--- src/rtl/sysmgr_rst_req.sv ---
// Reset/boot request generator: debounces the user button and turns presses or software strobes
// into a fixed-length rst_req pulse or an FPGA warm-boot. Warm-boot support is built when SYSMGR_WARMBOOT_EN is defined.
module sysmgr_rst_req #(
    parameter int DEBOUNCE_BITS = 16,
    parameter int LONG_BITS     = 24,
    parameter int PULSE_LEN     = 16
) (
    input  logic       clk,
    input  logic       rst,
    input  logic       btn_in,
    input  logic       sw_rst_stb,
    input  logic       sw_boot_stb,
    input  logic [1:0] sw_boot_sel,
    output logic       rst_req,
    output logic       boot_now,
    output logic [1:0] boot_sel,
    output logic       btn_state,
    output logic [2:0] dbg_state
);

    typedef enum logic [2:0] {
        S_IDLE     = 3'd0,
        S_PRESS    = 3'd1,
        S_PULSE    = 3'd2,
        S_WAIT_REL = 3'd3
`ifdef SYSMGR_WARMBOOT_EN
        , S_BOOT   = 3'd4
`endif
    } state_t;

    localparam logic [7:0] PCNT_LOAD = 8'(PULSE_LEN - 1);

    logic                     r_sync1;
    logic                     r_btn_sync;
    logic                     r_btn_state;
    logic                     r_btn_prev;
    logic [DEBOUNCE_BITS-1:0] r_dcnt;
    state_t                   r_state;
    state_t                   w_state_next;
    logic [7:0]               r_pcnt;
    logic [7:0]               w_pcnt_next;
    logic                     r_rst_req;
    logic                     w_btn_rise;

    assign w_btn_rise = r_btn_state & ~r_btn_prev;

    // A level is accepted only after the synchronized input disagrees for 2^DEBOUNCE_BITS cycles.
    always_ff @(posedge clk) begin
        if (rst) begin
            r_sync1     <= 1'b0;
            r_btn_sync  <= 1'b0;
            r_btn_state <= 1'b0;
            r_btn_prev  <= 1'b0;
            r_dcnt      <= '0;
        end else begin
            r_sync1    <= btn_in;
            r_btn_sync <= r_sync1;
            r_btn_prev <= r_btn_state;
            if (r_btn_sync == r_btn_state) begin
                r_dcnt <= '0;
            end else if (r_dcnt == '1) begin
                r_btn_state <= ~r_btn_state;
                r_dcnt      <= '0;
            end else begin
                r_dcnt <= r_dcnt + 1'b1;
            end
        end
    end

`ifdef SYSMGR_WARMBOOT_EN
    localparam logic [LONG_BITS-1:0] LCNT_LAST = {{(LONG_BITS-1){1'b1}}, 1'b0};

    logic [LONG_BITS-1:0] r_lcnt;
    logic [LONG_BITS-1:0] w_lcnt_next;
    logic [1:0]           r_boot_sel;
    logic [1:0]           w_boot_sel_next;
    logic                 r_boot_now;
    logic                 w_boot_now_next;
    logic                 r_boot_fired;
    logic                 w_boot_fired_next;
`else
    logic w_unused_boot;
    assign w_unused_boot = ^{sw_boot_stb, sw_boot_sel, LONG_BITS[0]};
`endif

    always_comb begin
        w_state_next = r_state;
        w_pcnt_next  = r_pcnt;
`ifdef SYSMGR_WARMBOOT_EN
        w_lcnt_next       = r_lcnt;
        w_boot_sel_next   = r_boot_sel;
        w_boot_now_next   = 1'b0;
        w_boot_fired_next = r_boot_fired;
`endif
        unique case (r_state)
            S_IDLE: begin
                // Boot strobe beats reset strobe, and either strobe beats a simultaneous press.
`ifdef SYSMGR_WARMBOOT_EN
                if (sw_boot_stb) begin
                    w_state_next    = S_BOOT;
                    w_boot_sel_next = sw_boot_sel;
                end else if (sw_rst_stb) begin
                    w_state_next = S_PULSE;
                    w_pcnt_next  = PCNT_LOAD;
                end else if (w_btn_rise) begin
                    w_state_next = S_PRESS;
                    w_lcnt_next  = '0;
                end
`else
                if (sw_rst_stb) begin
                    w_state_next = S_PULSE;
                    w_pcnt_next  = PCNT_LOAD;
                end else if (w_btn_rise) begin
                    w_state_next = S_PRESS;
                end
`endif
            end
            S_PRESS: begin
                if (!r_btn_state) begin
                    w_state_next = S_PULSE;
                    w_pcnt_next  = PCNT_LOAD;
                end
`ifdef SYSMGR_WARMBOOT_EN
                else begin
                    if (r_lcnt != '1) begin
                        w_lcnt_next = r_lcnt + 1'b1;
                    end
                    if (r_lcnt == LCNT_LAST) begin
                        w_state_next    = S_BOOT;
                        w_boot_sel_next = 2'b01;
                    end
                end
`endif
            end
            S_PULSE: begin
                if (r_pcnt == 8'd0) begin
                    w_state_next = S_WAIT_REL;
                end else begin
                    w_pcnt_next = r_pcnt - 8'd1;
                end
            end
            S_WAIT_REL: begin
                if (!r_btn_state) begin
                    w_state_next = S_IDLE;
                end
            end
`ifdef SYSMGR_WARMBOOT_EN
            S_BOOT: begin
                if (!r_boot_fired) begin
                    w_boot_now_next   = 1'b1;
                    w_boot_fired_next = 1'b1;
                end
            end
`endif
            default: begin
                w_state_next = S_IDLE;
            end
        endcase
    end

    // rst_req is registered from the next state so it rises on the same edge PULSE is entered.
    always_ff @(posedge clk) begin
        if (rst) begin
            r_state      <= S_IDLE;
            r_pcnt       <= 8'd0;
            r_rst_req    <= 1'b0;
`ifdef SYSMGR_WARMBOOT_EN
            r_lcnt       <= '0;
            r_boot_sel   <= 2'b00;
            r_boot_now   <= 1'b0;
            r_boot_fired <= 1'b0;
`endif
        end else begin
            r_state      <= w_state_next;
            r_pcnt       <= w_pcnt_next;
            r_rst_req    <= (w_state_next == S_PULSE);
`ifdef SYSMGR_WARMBOOT_EN
            r_lcnt       <= w_lcnt_next;
            r_boot_sel   <= w_boot_sel_next;
            r_boot_now   <= w_boot_now_next;
            r_boot_fired <= w_boot_fired_next;
`endif
        end
    end

    assign rst_req   = r_rst_req;
    assign btn_state = r_btn_state;
    assign dbg_state = r_state;
`ifdef SYSMGR_WARMBOOT_EN
    assign boot_now  = r_boot_now;
    assign boot_sel  = r_boot_sel;
`else
    assign boot_now  = 1'b0;
    assign boot_sel  = 2'b00;
`endif

endmodule

--- config.mk ---
export PLATFORM = ihp-sg13g2
export DESIGN_NAME = sysmgr_rst_req
export DESIGN_NICKNAME = d
export VERILOG_FILES = /design/src/rtl/sysmgr_rst_req.sv
export SDC_FILE = /design/constraint.sdc
export NUM_CORES = 1
export LEC_CHECK = 0
export ABC_AREA = 0
export ABC_CLOCK_PERIOD_IN_PS = 1000
export BUFFER_PORTS_ARGS = -buffer_cell sg13g2_buf_2
export CORE_UTILIZATION = 40
export CTS_BUF_LIST = sg13g2_buf_8 sg13g2_buf_16
export CTS_CLUSTER_DIAMETER = 60
export DETAILED_ROUTE_END_ITERATION = 8
export PLACE_DENSITY = 0.59
export REMOVE_ABC_BUFFERS = 1
export SLEW_MARGIN = 20
export SYNTH_ARGS = -nofsm -noshare
export SYNTH_HDL_FRONTEND = slang
export SYNTH_SLANG_ARGS = --single-unit
--- constraint.sdc ---
create_clock -name clk -period 1 [get_ports clk]
set_clock_uncertainty 0.05 [all_clocks]
set_input_delay 0.1 -clock clk [delete_from_list [all_inputs] [get_ports clk]]
set_output_delay 0.1 -clock clk [all_outputs]
set_load 0.05 [all_outputs]
Word-level counts from Yosys, hierarchy flattened. Index checks and enable logic that the tools add are counted.

$add $sub $neg: 2. Equal/unequal tests: 9. Mux-type cells: 10. Bitwise operators: 4. Reductions and logical operators: 6.

Operators with widths (number): 2-to-1 mux 8 bit (3); one-hot mux 8 bit (3 select lines) (1); adder 16 x 1 -> 16 bit (second input constant) (1); == test 16 bit (second input constant) (1); 2-to-1 mux 3 bit (5); one-hot mux 3 bit (4 select lines) (1); == test 3 x 2 -> 1 bit (second input constant) (3); zero test 8 bit (1); subtractor 8 x 1 -> 8 bit (second input constant) (1); inequality test 2 bit (second input constant) (3); AND reduction 4 bit (1); == test 3 x 1 -> 1 bit (second input constant) (1); zero test 3 bit (1); NOT 1 bit (3); nonzero test 3 bit (1); OR reduction 3 bit (1); AND reduction 2 bit (1); AND 1 bit (1); == test 1 bit (1).

Register bits after elaboration: 32. Input port bits: 7. Output and inout bits: 8. Logic and storage cells: 39.

Longest topological paths before layout. Gate-level depths: netlist of run 1.

Depth in word-level cells: 6. Depth in mapped cells: 6. Depth with buffers taken out: 4.

Worst setup path after synthesis of run 1. OpenSTA, ideal clock, no wires.

Kind: reg2reg. Start: register r_state[1] (netlist: dbg_state[1]). End: register r_pcnt[6]. Library setup time: 126 ps. Arrival: 942 ps. Slack: -118 ps. Cell stages (with the launch flop): 5. Buffers on the path: 0. Period minus slack after synthesis: 1118 ps. Cells stage by stage: dfrbpq_1 -> nor2b_2 -> nand4_1 -> or3_1 -> a21oi_1.

Longest elaborated chain between the ends: 3. Elaborated cells between the ends (all ways): 9. Classes of those cells: eq/ne (5); mux (1); reduce/logical (3).

RTL lines: from (decl) (RTL line 38) `state_t r_state;`; from (signal assigned) (RTL line 174) `r_state <= w_state_next;`; == test 3 x 2 -> 1 bit (tied with other cells) (RTL line 95) `unique case (r_state)`; inequality test 2 bit (no source line) or nonzero test 3 bit (tied branches); AND reduction 4 bit (no source line); to (signal assigned) (RTL line 175) `r_pcnt <= w_pcnt_next;`; to (decl) (RTL line 40) `logic [7:0] r_pcnt;`.

Several ways; a longest one is shown, not always the timed one. A chain may end at the register's enable or synchronous reset.

Worst setup path in the final report of run 1.
Start: register r_dcnt[2]. End: register r_dcnt[10].

Longest elaborated chain between the ends: 2. Elaborated cells between the ends (all ways): 3. Classes of those cells: add/sub (1); eq/ne (1); reduce/logical (1).

RTL lines: from (decl) (RTL line 37) `logic [DEBOUNCE_BITS-1:0] r_dcnt;`; from (signal assigned) (RTL line 65) `r_dcnt <= r_dcnt + 1'b1;`; parallel branches: the longest is 2 deep, another holds adder 16 x 1 -> 16 bit.

Parallel ways; which one is timed is not known.

==> results.md, run 1 <==
* Status: finished with violations
* Failing checks: setup timing
* Remaining DRCs at 0
* DR vias/cell at 4.969
* Synth top area share at 0.5304
* Syn-to-layout area delta at 31.69%
* Netlist cell types at 30
* Crit share post-route at 1.097
* Worst-Margin Slew at 0.1894 ns
* Num rows at 22
* Final setup violation count at 15
* Layout Cells excl Fill at 257
* Dpl hpwl at 3.427 mm
* Sequential fraction of the synthesis area at 0.5304
* Crit path time final at 1.097 ns
* Routed len/inst at 18.32 um
* Starting Density at 0.4099
* Global-route wire length before repair at 7.552 mm
* Core area at 6985 um2
* RD Place Congestion at 0.4355
* Max Root-Sink Buffers at 2
* Ys flop type: dfrbpq_1
* Crit Path Class: register to register
* FILL cells at 398
* I/O Pins at 15
* Sink Count at 31
* Initial antenna violation count at 0
* Worst hold path type: primary input to register
* Flops & latches, synth at 31
* Worst-path clk slew at 0.02 ns
* Hold Crit Depth at 2
* Reg2reg path depth at 6
* Critical-path cell list: nand4_1, buf_2, or3_2, buf_8, or3_1, a21oi_2
* Chip Width at 119.6 um
* Crit path DAT at 1.09 ns
* Rel. slew slack at 0.9245
* Synth area leader: dfrbpq_1
* Iteration-0 DRC count of the detailed router at 54
* CTS tree: done
* CTS H-tree depth at 3
* Power Density at 797.8 nW/um2
* CP max stage cell: or3_2
* Maximum Capacitance Violations at 0
* Routed Antenna Nets at 0
* GRT Total Usage at 0.04901
* Largest net degree at the start of global routing at 9
* Die area at 14,310 um2
* Number of global-route vias before repair at 1,311
* TritonCTS buffer count at 9
* Antenna cells at 0
* Ys Warns at 1
* Max stage delay on crit path at 0.21 ns
* Final nets at 265
* Req. time, crit path at 1.00 ns
* CP Launch Type: register
* Leakage power at 0.2183 uW
* Max-fanout violation count at 0
* Via count at 1,277
* Count leader, synth: dfrbpq_1
* Synth cell count leaders: dfrbpq_1 (31), nor2_1 (20), a21oi_1 (14), nand2_1 (11), inv_1 (10)
* Layout cell share with drive strength beyond 1 at 0.1829
* Final Hold Vio Count at 0
* Post-Syn Area at 2863 um2
* Clock root buffer master: buf_8
* Clk Latency, worst-skew pair at 0.17 ns
* Fmax at 911.7 MHz
* N_taps at 0
* Mean Syn Cell Area at 17.04 um2
* Largest cells by area after synthesis: dfrbpq_1 (53%), nor2_1 (5.1%), a21oi_1 (4.4%)
* Final Max Tran Viols at 0
* PortBufs at 7
* CP Capture Type: register
* RSZ-0062 raised after global routing: true
* Slack of the critical path at -0.09690 ns
* Synth Instances at 168
* Final TNS setup at -0.8480 ns
* Drt first pass iters at 4
* CP Max Fanout at 6
* Placed Cells at 235
* Max VDD drop at 5.278 mV
* Grt ovf at 0
* Post-Route WL at 4.708 mm
* Die H at 119.6 um
timing repair:
item | CTS | global route
hold buffers | 0 | 0
gates resized for setup | 17 | 10
pin swaps | 18 | 11
setup buffers | 2 | 10
gates cloned | 0 | 0
setup endpoints to repair | 15 | 22
cell type report:
class                           instances  area (um2)  share of cell area
Tie cell                               35       254.0             0.06737
Timing Repair Buffer                   54       459.0              0.1218
Sequential cell                        31        1524              0.4042
Clock inverter                          1       5.443            0.001444
Multi-Input combinational cell        117        1261              0.3345
Inverter                               10       54.43             0.01444
Clock buffer                            9       212.3             0.05630
path summary, 6_finish.rpt:
check / startpoint / endpoint / slack, ns
hold reg to reg: r_sync1 / r_btn_sync / 0.21
setup / recovery: r_dcnt[2] / r_dcnt[10] / -0.1
hold / removal: btn_in / r_sync1 / 0.04
setup reg to reg: r_dcnt[2] / r_dcnt[10] / -0.1
registers in the layout, summed over array words and instances (netlist names):
register	cells
dbg_state	2
rst_req	1
r_btn_prev	1
btn_state	1
r_btn_sync	1
r_pcnt	8
r_sync1	1
r_dcnt	16
routing by layer:
layer | share of wire | vias up | routed length (um) | global-route usage
Metal5 | 0 | - | 0 | 0
Metal2 | 0.64 | 517 | 3012 | 0.1332
Metal3 | 0.34 | 20 | 1618 | 0.07069
Metal4 | 0.017 | 0 | 78 | 0
Metal1 | - | 740 | - | -
worst max-delay path, delay by kind of cell (launching register included):
kind            cells  cell delay (ns)
flops               1             0.18
compound gates      1             0.07
simple gates        3             0.47
buf+inv             2             0.22
cell usage in the layout (no fill, tap or decap), drive strengths merged:
cell type,instances
nand4,3
tielo,4
xnor2,8
nand3,7
xor2,3
nor3,4
dfrbpq,31
a221oi,2
buf,63
or2,2
nor2,20
nor4,6
inv,11
nand3b,1
a21oi,15
mux2,2
nand2b,5
nor2b,6
a21o,2
nand2,11
and2,2
or3,10
tiehi,31
o21ai,8
power breakdown:
group          internal [uW]  switching [uW]  total, uW
combinational           92.7             156        249
sequential              1730            18.5       1750
clock                    661             345       1010
total                   2490             520       3010
logic make-up after synthesis:
| family | count (synthesis) | synth area share |
|---|---|---|
| buf+inv | 18 | 0.05323 |
| simple gates | 77 | 0.2490 |
| mux | 2 | 0.01267 |
| compound gates | 27 | 0.09379 |
| other cells | 2 | 0.005070 |
| xor+xnor | 11 | 0.05577 |
| flops | 31 | 0.5304 |
through the flow:
stage                     hold slack (ns)    util  instance area (um2)  setup slack, ns  power [uW]
after global routing              0.02242  0.5397                 3770          -0.1620        3125
after global placement             0.2013  0.4764                 3328         -0.09193        1970
after CTS                         0.03172  0.5231                 3654          -0.1152        3000
final                             0.03688  0.5397                 3770         -0.09690        3008
after floorplan                    0.1027       -                 3005          -0.1690        1909
after detailed placement           0.2061  0.4764                 3328          -0.1290        1975
No activity file was read; power rests on OpenSTA's default activity.
==> inputs of run 2 (changes only) <==
Settings changed: CORE_MARGIN from default to 20.
==> run 2 against run 1 <==
  * The run still ends with setup timing unresolved
  * First-iteration DRC count up 74%
  * Clock power about the same
  * Register-to-register slack worse by 0.04 ns
  * Via count up 6.0%
  * Sequential cell count unchanged
==> results.md, run 2 (same netlist as run 1, synthesis figures left out) <==
* Status: finished with violations
* Failing checks: setup timing
* Final nets at 254
* Drt first pass iters at 4
* Net Sw Frac at 0.1748
* CTS tree: done
* Max FFs per register at 16
* PortBufs at 7
* Worst hold path type: primary input to register
* Routed Antenna Nets at 0
* Most frequent cells in the layout: tiehi (31), dfrbpq_1 (29), buf_1 (26), buf_8 (14), nor2_1 (12)
* Clk Latency, worst-skew pair at 0.17 ns
* Via count at 1,353
* Dpl hpwl at 3.503 mm
* Starting Density at 0.4294
* N_taps at 0
* Iteration-0 DRC count of the detailed router at 94
* Worst-Margin Slew at 0.1728 ns
* Psw at 524.1 uW
* Req. time, crit path at 0.99 ns
* CP Launch Type: register
* Leakage power at 0.2004 uW
* Layout cell share with drive strength beyond 1 at 0.1951
* Clock power frac at 0.339
* Hold Crit Depth at 2
* Fmax at 877.9 MHz
* Metal4 Wirelength at 73 um
* Global-route wire length before repair at 7.552 mm
* CP Max Fanout at 3
* CTS H-tree depth at 3
* Most common cell after layout, fill and taps aside: tiehi
* Slack of the critical path at -0.1391 ns
* Total Power at 2999 uW
* Highest Signal Layer: Metal4
* Final Hold Vio Count at 0
* Final Max Tran Viols at 0
* Largest net degree at the start of global routing at 9
* Worst-path clk slew at 0.03 ns
* DR vias/cell at 5.500
* Remaining DRCs at 0
* Power Density at 803.9 nW/um2
* Num rows at 21
* Post-DP Area at 3280 um2
* Pint at 2475 uW
* Crit share post-route at 1.139
* Grt ovf at 0
* I/O Pins at 15
* Core area at 6668 um2
* Crit path time final at 1.139 ns
* Routed len/inst at 20.05 um
* Die area at 15,530 um2
* Max Root-Sink Buffers at 2
* Max VDD drop at 12.66 mV
* Most flops, register: r_dcnt
* Die H at 124.6 um
* Final non-filler cell area at 3730 um2
* Sink Count at 31
* CP Capture Type: register
* RSZ-0062 raised after global routing: true
* Antenna cells at 0
* Metal3 wire len at 1.767 mm
* Post-Route WL at 4.933 mm
* Flop pwr share at 0.586
* Hold-fix buffers, CTS at 0
* Max-fanout violation count at 0
* FILL cells at 374
* Crit Path Class: register to register
* Crit path DAT at 1.13 ns
* Syn-to-layout area delta at 30.29%
* Final setup violation count at 15
* RD Place Congestion at 0.4799
* Rel. slew slack at 0.9311
* GRT Total Usage at 0.04482
* Comb power frac at 0.075
* Chip Width at 124.6 um
* TritonCTS buffer count at 9
* DRT Metal2 WL at 3.092 mm
* Reg2reg path depth at 6
* Clock root buffer master: buf_8
* Maximum Capacitance Violations at 0
* Initial antenna violation count at 0
* Number of global-route vias before repair at 1,265
## run 2: cell types whose count changed in the layout (fill, tap and decap cells not counted), moves of 2 or more
cell / delta
nor4_1: -2
buf_8: +2
nor3_2: -2
buf_1: -15
nor2_1: +2
nor4_2: +2
nor2_2: -2
nor3_1: +2
## run 2: critical path, cell delays in order (launching register included)
cell and delay (ns):
dfrbpq_1 0.18, nand4_1 0.11, buf_2 0.11, or3_2 0.22
buf_8 0.09, or3_1 0.17, a21oi_2 0.08
## run 2: power by group through the flow
stage          combinational [uW]  sequential (uW)  clock [uW]
6_report                      226             1760        1020
5_1_grt                       243             1760        1100
4_1_cts                       210             1750        1040
3_5_place_dp                  206             1770           0
3_3_place_gp                  198             1770           0
2_1_floorplan                 125             1780           0
## run 2: timing repair
| action | CTS | global route |
|---|---|---|
| resized for setup | 14 | 13 |
| endpoints found under the setup margin | 15 | 24 |
| setup buffers | 3 | 5 |
| pin swaps | 16 | 9 |
## run 2: final cells by class
cell class              instances  area [um2]  share of cell area
inverters                      10       54.43             0.01459
clock inverters                 1       5.443            0.001459
repair buffers                 43       420.9              0.1128
flip-flops and latches         31        1522              0.4081
clock buffers                   9       212.3             0.05691
tie cells                      35       254.0             0.06809
multi-input cells             117        1261              0.3380
## run 2: layer usage
metal,vias to the layer above,track usage
Metal5,-,0
Metal4,0,0
Metal3,22,0.05919
Metal2,614,0.1291
Metal1,717,-
## run 2: per-stage QoR
stage | setup TNS, ns | setup WS (ns) | instances | utilization | hold slack [ns]
finish | -1.170 | -0.1391 | 246 | 0.5595 | 0.02747
detailed placement | -1.439 | -0.1454 | 228 | 0.4920 | 0.1997
global placement | -1.089 | -0.09382 | 228 | 0.4920 | 0.1919
floorplan | -2.074 | -0.1690 | 193 | - | 0.1027
CTS | -0.5243 | -0.06843 | 241 | 0.5393 | 0.01962
global route | -2.020 | -0.1879 | 246 | 0.5595 | 0.02540
## run 2: path summary, 6_finish.rpt
kind,start,to,slack (ns)
worst max-delay path,r_dcnt[2],r_dcnt[15],-0.14
worst min-delay path,rst,r_btn_sync,0.03
worst max register to register,r_dcnt[2],r_dcnt[15],-0.14
worst min register to register,r_sync1,r_btn_sync,0.21
==> inputs of run 3 (changes only) <==
Settings changed: ABC_AREA 0 to 1, PLACE_DENSITY 0.59 to 0.6.
==> run 3 against run 2 <==
  * The run still ends with setup timing unresolved
  * Die area fell by 6.1%
  * First-iteration DRC count fell by 69%
  * Maximum frequency fell by 20%
  * Sequential cell count did not move
  * Cell area rose by 4.3%
  * Sequential power barely moved
  * Setup slack got worse by 0.28 ns
  * Via count did not move
  * Wire length fell by 9.7%
  * Synthesized cell count fell by 1.2%
  * Combinational power rose by 94%
  * Global-route usage barely moved
  * Critical path type unchanged
  * Critical endpoint is now r_pcnt[5]
  * Highest routed layer unchanged
==> results.md, run 3 <==
* Maximum Capacitance Violations at 0
* Via count at 1,353
* Failing checks: setup timing
* Die H at 120.7 um
* Max VDD drop at 8.280 mV
* CP Capture Type: register
* Power Density at 823.5 nW/um2
* Final setup violation count at 27
* Final Hold Vio Count at 0
* Remaining DRCs at 0
* Highest Signal Layer: Metal4
* Largest net degree at the start of global routing at 9
* Max Root-Sink Buffers at 2
* I/O Pins at 15
* Post-Syn Area at 2607 um2
* Hold Crit Start: btn_in
* Drt first pass iters at 4
* Core area at 6060 um2
* Worst Hold Endpoint: r_sync1
* Crit share post-route at 1.420
* Worst hold path type: primary input to register
* Status: finished with violations
* Mean Syn Cell Area at 15.71 um2
* FF-to-FF End: r_pcnt[5]
* CTS H-tree depth at 3
* DR vias/cell at 4.682
* Slack of the critical path at -0.4195 ns
* Clock root buffer master: buf_8
* Count leader, synth: dfrbpq_1
* CP max stage cell: dfrbpq_2
* GRT Total Usage at 0.04453
* CP Buf/Inv Count at 3
* Max stage delay on crit path at 0.18 ns
* Metal4 Wirelength at 132 um
* Total Power at 3204 uW
* Flop2flop setup slack at -0.42 ns
* Critical-path cell list: inv_2, nand3_1, nor2_2, nand2b_1, nor2_2, nand2b_1, buf_1, nand2_2, nand2_2, and2_2, buf_2, o21ai_1, nand2_1, a21oi_2
* Fmax at 704.5 MHz
* Worst-Margin Slew at 0.1835 ns
* Global-route wire length before repair at 7.279 mm
* Netlist cell types at 20
* Crit path DAT at 1.40 ns
* Final Max Tran Viols at 0
* Ys flop type: dfrbpq_1
* Die area at 14,580 um2
* Leakage power at 0.1582 uW
* Reg2reg path depth at 14
* Post-DP Area at 3282 um2
* Metal3 wire len at 1.861 mm
* Final nets at 297
* Syn-to-layout area delta at 49.20%
* Initial antenna violation count at 0
* CP Max Fanout at 6
* Synth area leader: dfrbpq_1
* Routed len/inst at 15.41 um
* PortBufs at 7
* Routed Antenna Nets at 0
* Req. time, crit path at 0.98 ns
* RD Place Congestion at 0.4841
* Iteration-0 DRC count of the detailed router at 29
* Max FFs per register at 16
* Max-fanout violation count at 0
* Starting Density at 0.4302
* CTS tree: done
* Antenna cells at 0
* Worst-path clk slew at 0.02 ns
* Hold Crit Depth at 2
* DRT Metal2 WL at 2.459 mm
* Crit path time final at 1.420 ns
* Layout cell share with drive strength beyond 1 at 0.2180
* Flops & latches, synth at 31
* Clk Latency, worst-skew pair at 0.16 ns
* Largest cells by area after synthesis: dfrbpq_1 (58%), nor2_1 (7.5%), nand2_1 (5.6%)
* Post-Route WL at 4.453 mm
* Critical path's top delay family: simple AND/OR/NAND/NOR gates
* Final non-filler cell area at 3890 um2
* Chip Width at 120.7 um
* Sequential fraction of the synthesis area at 0.5825
* Ys Warns at 1
* Grt ovf at 0
* Rel. slew slack at 0.9268
* Most frequent cells in the layout: buf_1 (72), tiehi (31), dfrbpq_1 (30), inv_1 (22), nor2_1 (22)
* Num rows at 20
* Crit Path Class: register to register
* N_taps at 0
* Most flops, register: r_dcnt
* TritonCTS buffer count at 9
* Number of global-route vias before repair at 1,361
* Synth top area share at 0.5825
* Synth cell count leaders: dfrbpq_1 (31), nor2_1 (27), inv_1 (26), nand2_1 (20), nor3_1 (14)
* Final TNS setup at -10.19 ns
* Synth Instances at 166
* Sink Count at 31
* R2r startpoint: r_pcnt[2]
* CP Launch Type: register
* RSZ-0062 raised after global routing: true
* Dpl hpwl at 2.971 mm
* Most common cell after layout, fill and taps aside: buf_1
[run 3: where the power goes]
group | switching, uW | internal (uW)
sequential | 16.3 | 1750
combinational | 247 | 192
clock | 335 | 661
total | 598 | 2610
[run 3: what timing repair did]
item / 4_1_cts / 5_1_grt
hold buffers: 0 / 0
pin swaps: 4 / 6
resized for setup: 18 / 26
setup endpoints to repair: 27 / 27
hold endpoints to repair: 0 / 0
setup buffers: 19 / 6
[run 3: stage by stage]
| stage | hold slack, ns | instances | setup WS, ns | utilization |
|---|---|---|---|---|
| CTS | 0.03705 | 283 | -0.3920 | 0.6123 |
| finish | 0.04315 | 289 | -0.4195 | 0.6419 |
| floorplan | 0.1027 | 192 | -0.4741 | - |
| global route | 0.03410 | 289 | -0.5600 | 0.6419 |
| detailed placement | 0.2108 | 255 | -0.3965 | 0.5416 |
| global placement | 0.2030 | 255 | -0.3663 | 0.5416 |
[run 3: layer usage]
layer / vias up / global-route usage
Metal3: 26 / 0.06905
Metal1: 761 / -
Metal5: - / 0
Metal4: 0 / 0
Metal2: 566 / 0.1148
[run 3: how the worst max path moves through the flow]
stage / start / end / slack [ns] / cells after the start
global placement: r_pcnt[2] / r_pcnt[1] / -0.37 / 12
global route: r_dcnt[1] / r_dcnt[2] / -0.56 / 10
finish: r_pcnt[2] / r_pcnt[5] / -0.42 / 14
CTS: r_dcnt[1] / r_dcnt[2] / -0.39 / 10
detailed placement: r_pcnt[2] / r_pcnt[5] / -0.40 / 13
floorplan: r_dcnt[0] / r_dcnt[13] / -0.47 / 9
[run 3: cell type report]
cell class	count	area [um2]
clock buffer	9	212.3
fill	313	2170
multi-input combinational	100	1020
inverter	26	161.5
tie	35	254.0
timing repair buffer	87	716.7
sequential	31	1520
clock inverter	1	5.443
[run 3: cells by family (layout without fill, tap and decap cells)]
family                 after synthesis  after routing  synth area share
other                                2             35          0.005567
buffers and inverters               33            123           0.08003
AO/OA/AOI/OAI                       19             19           0.07097
flip-flops                          31             31            0.5825
AND/OR/NAND/NOR                     81             81            0.2610
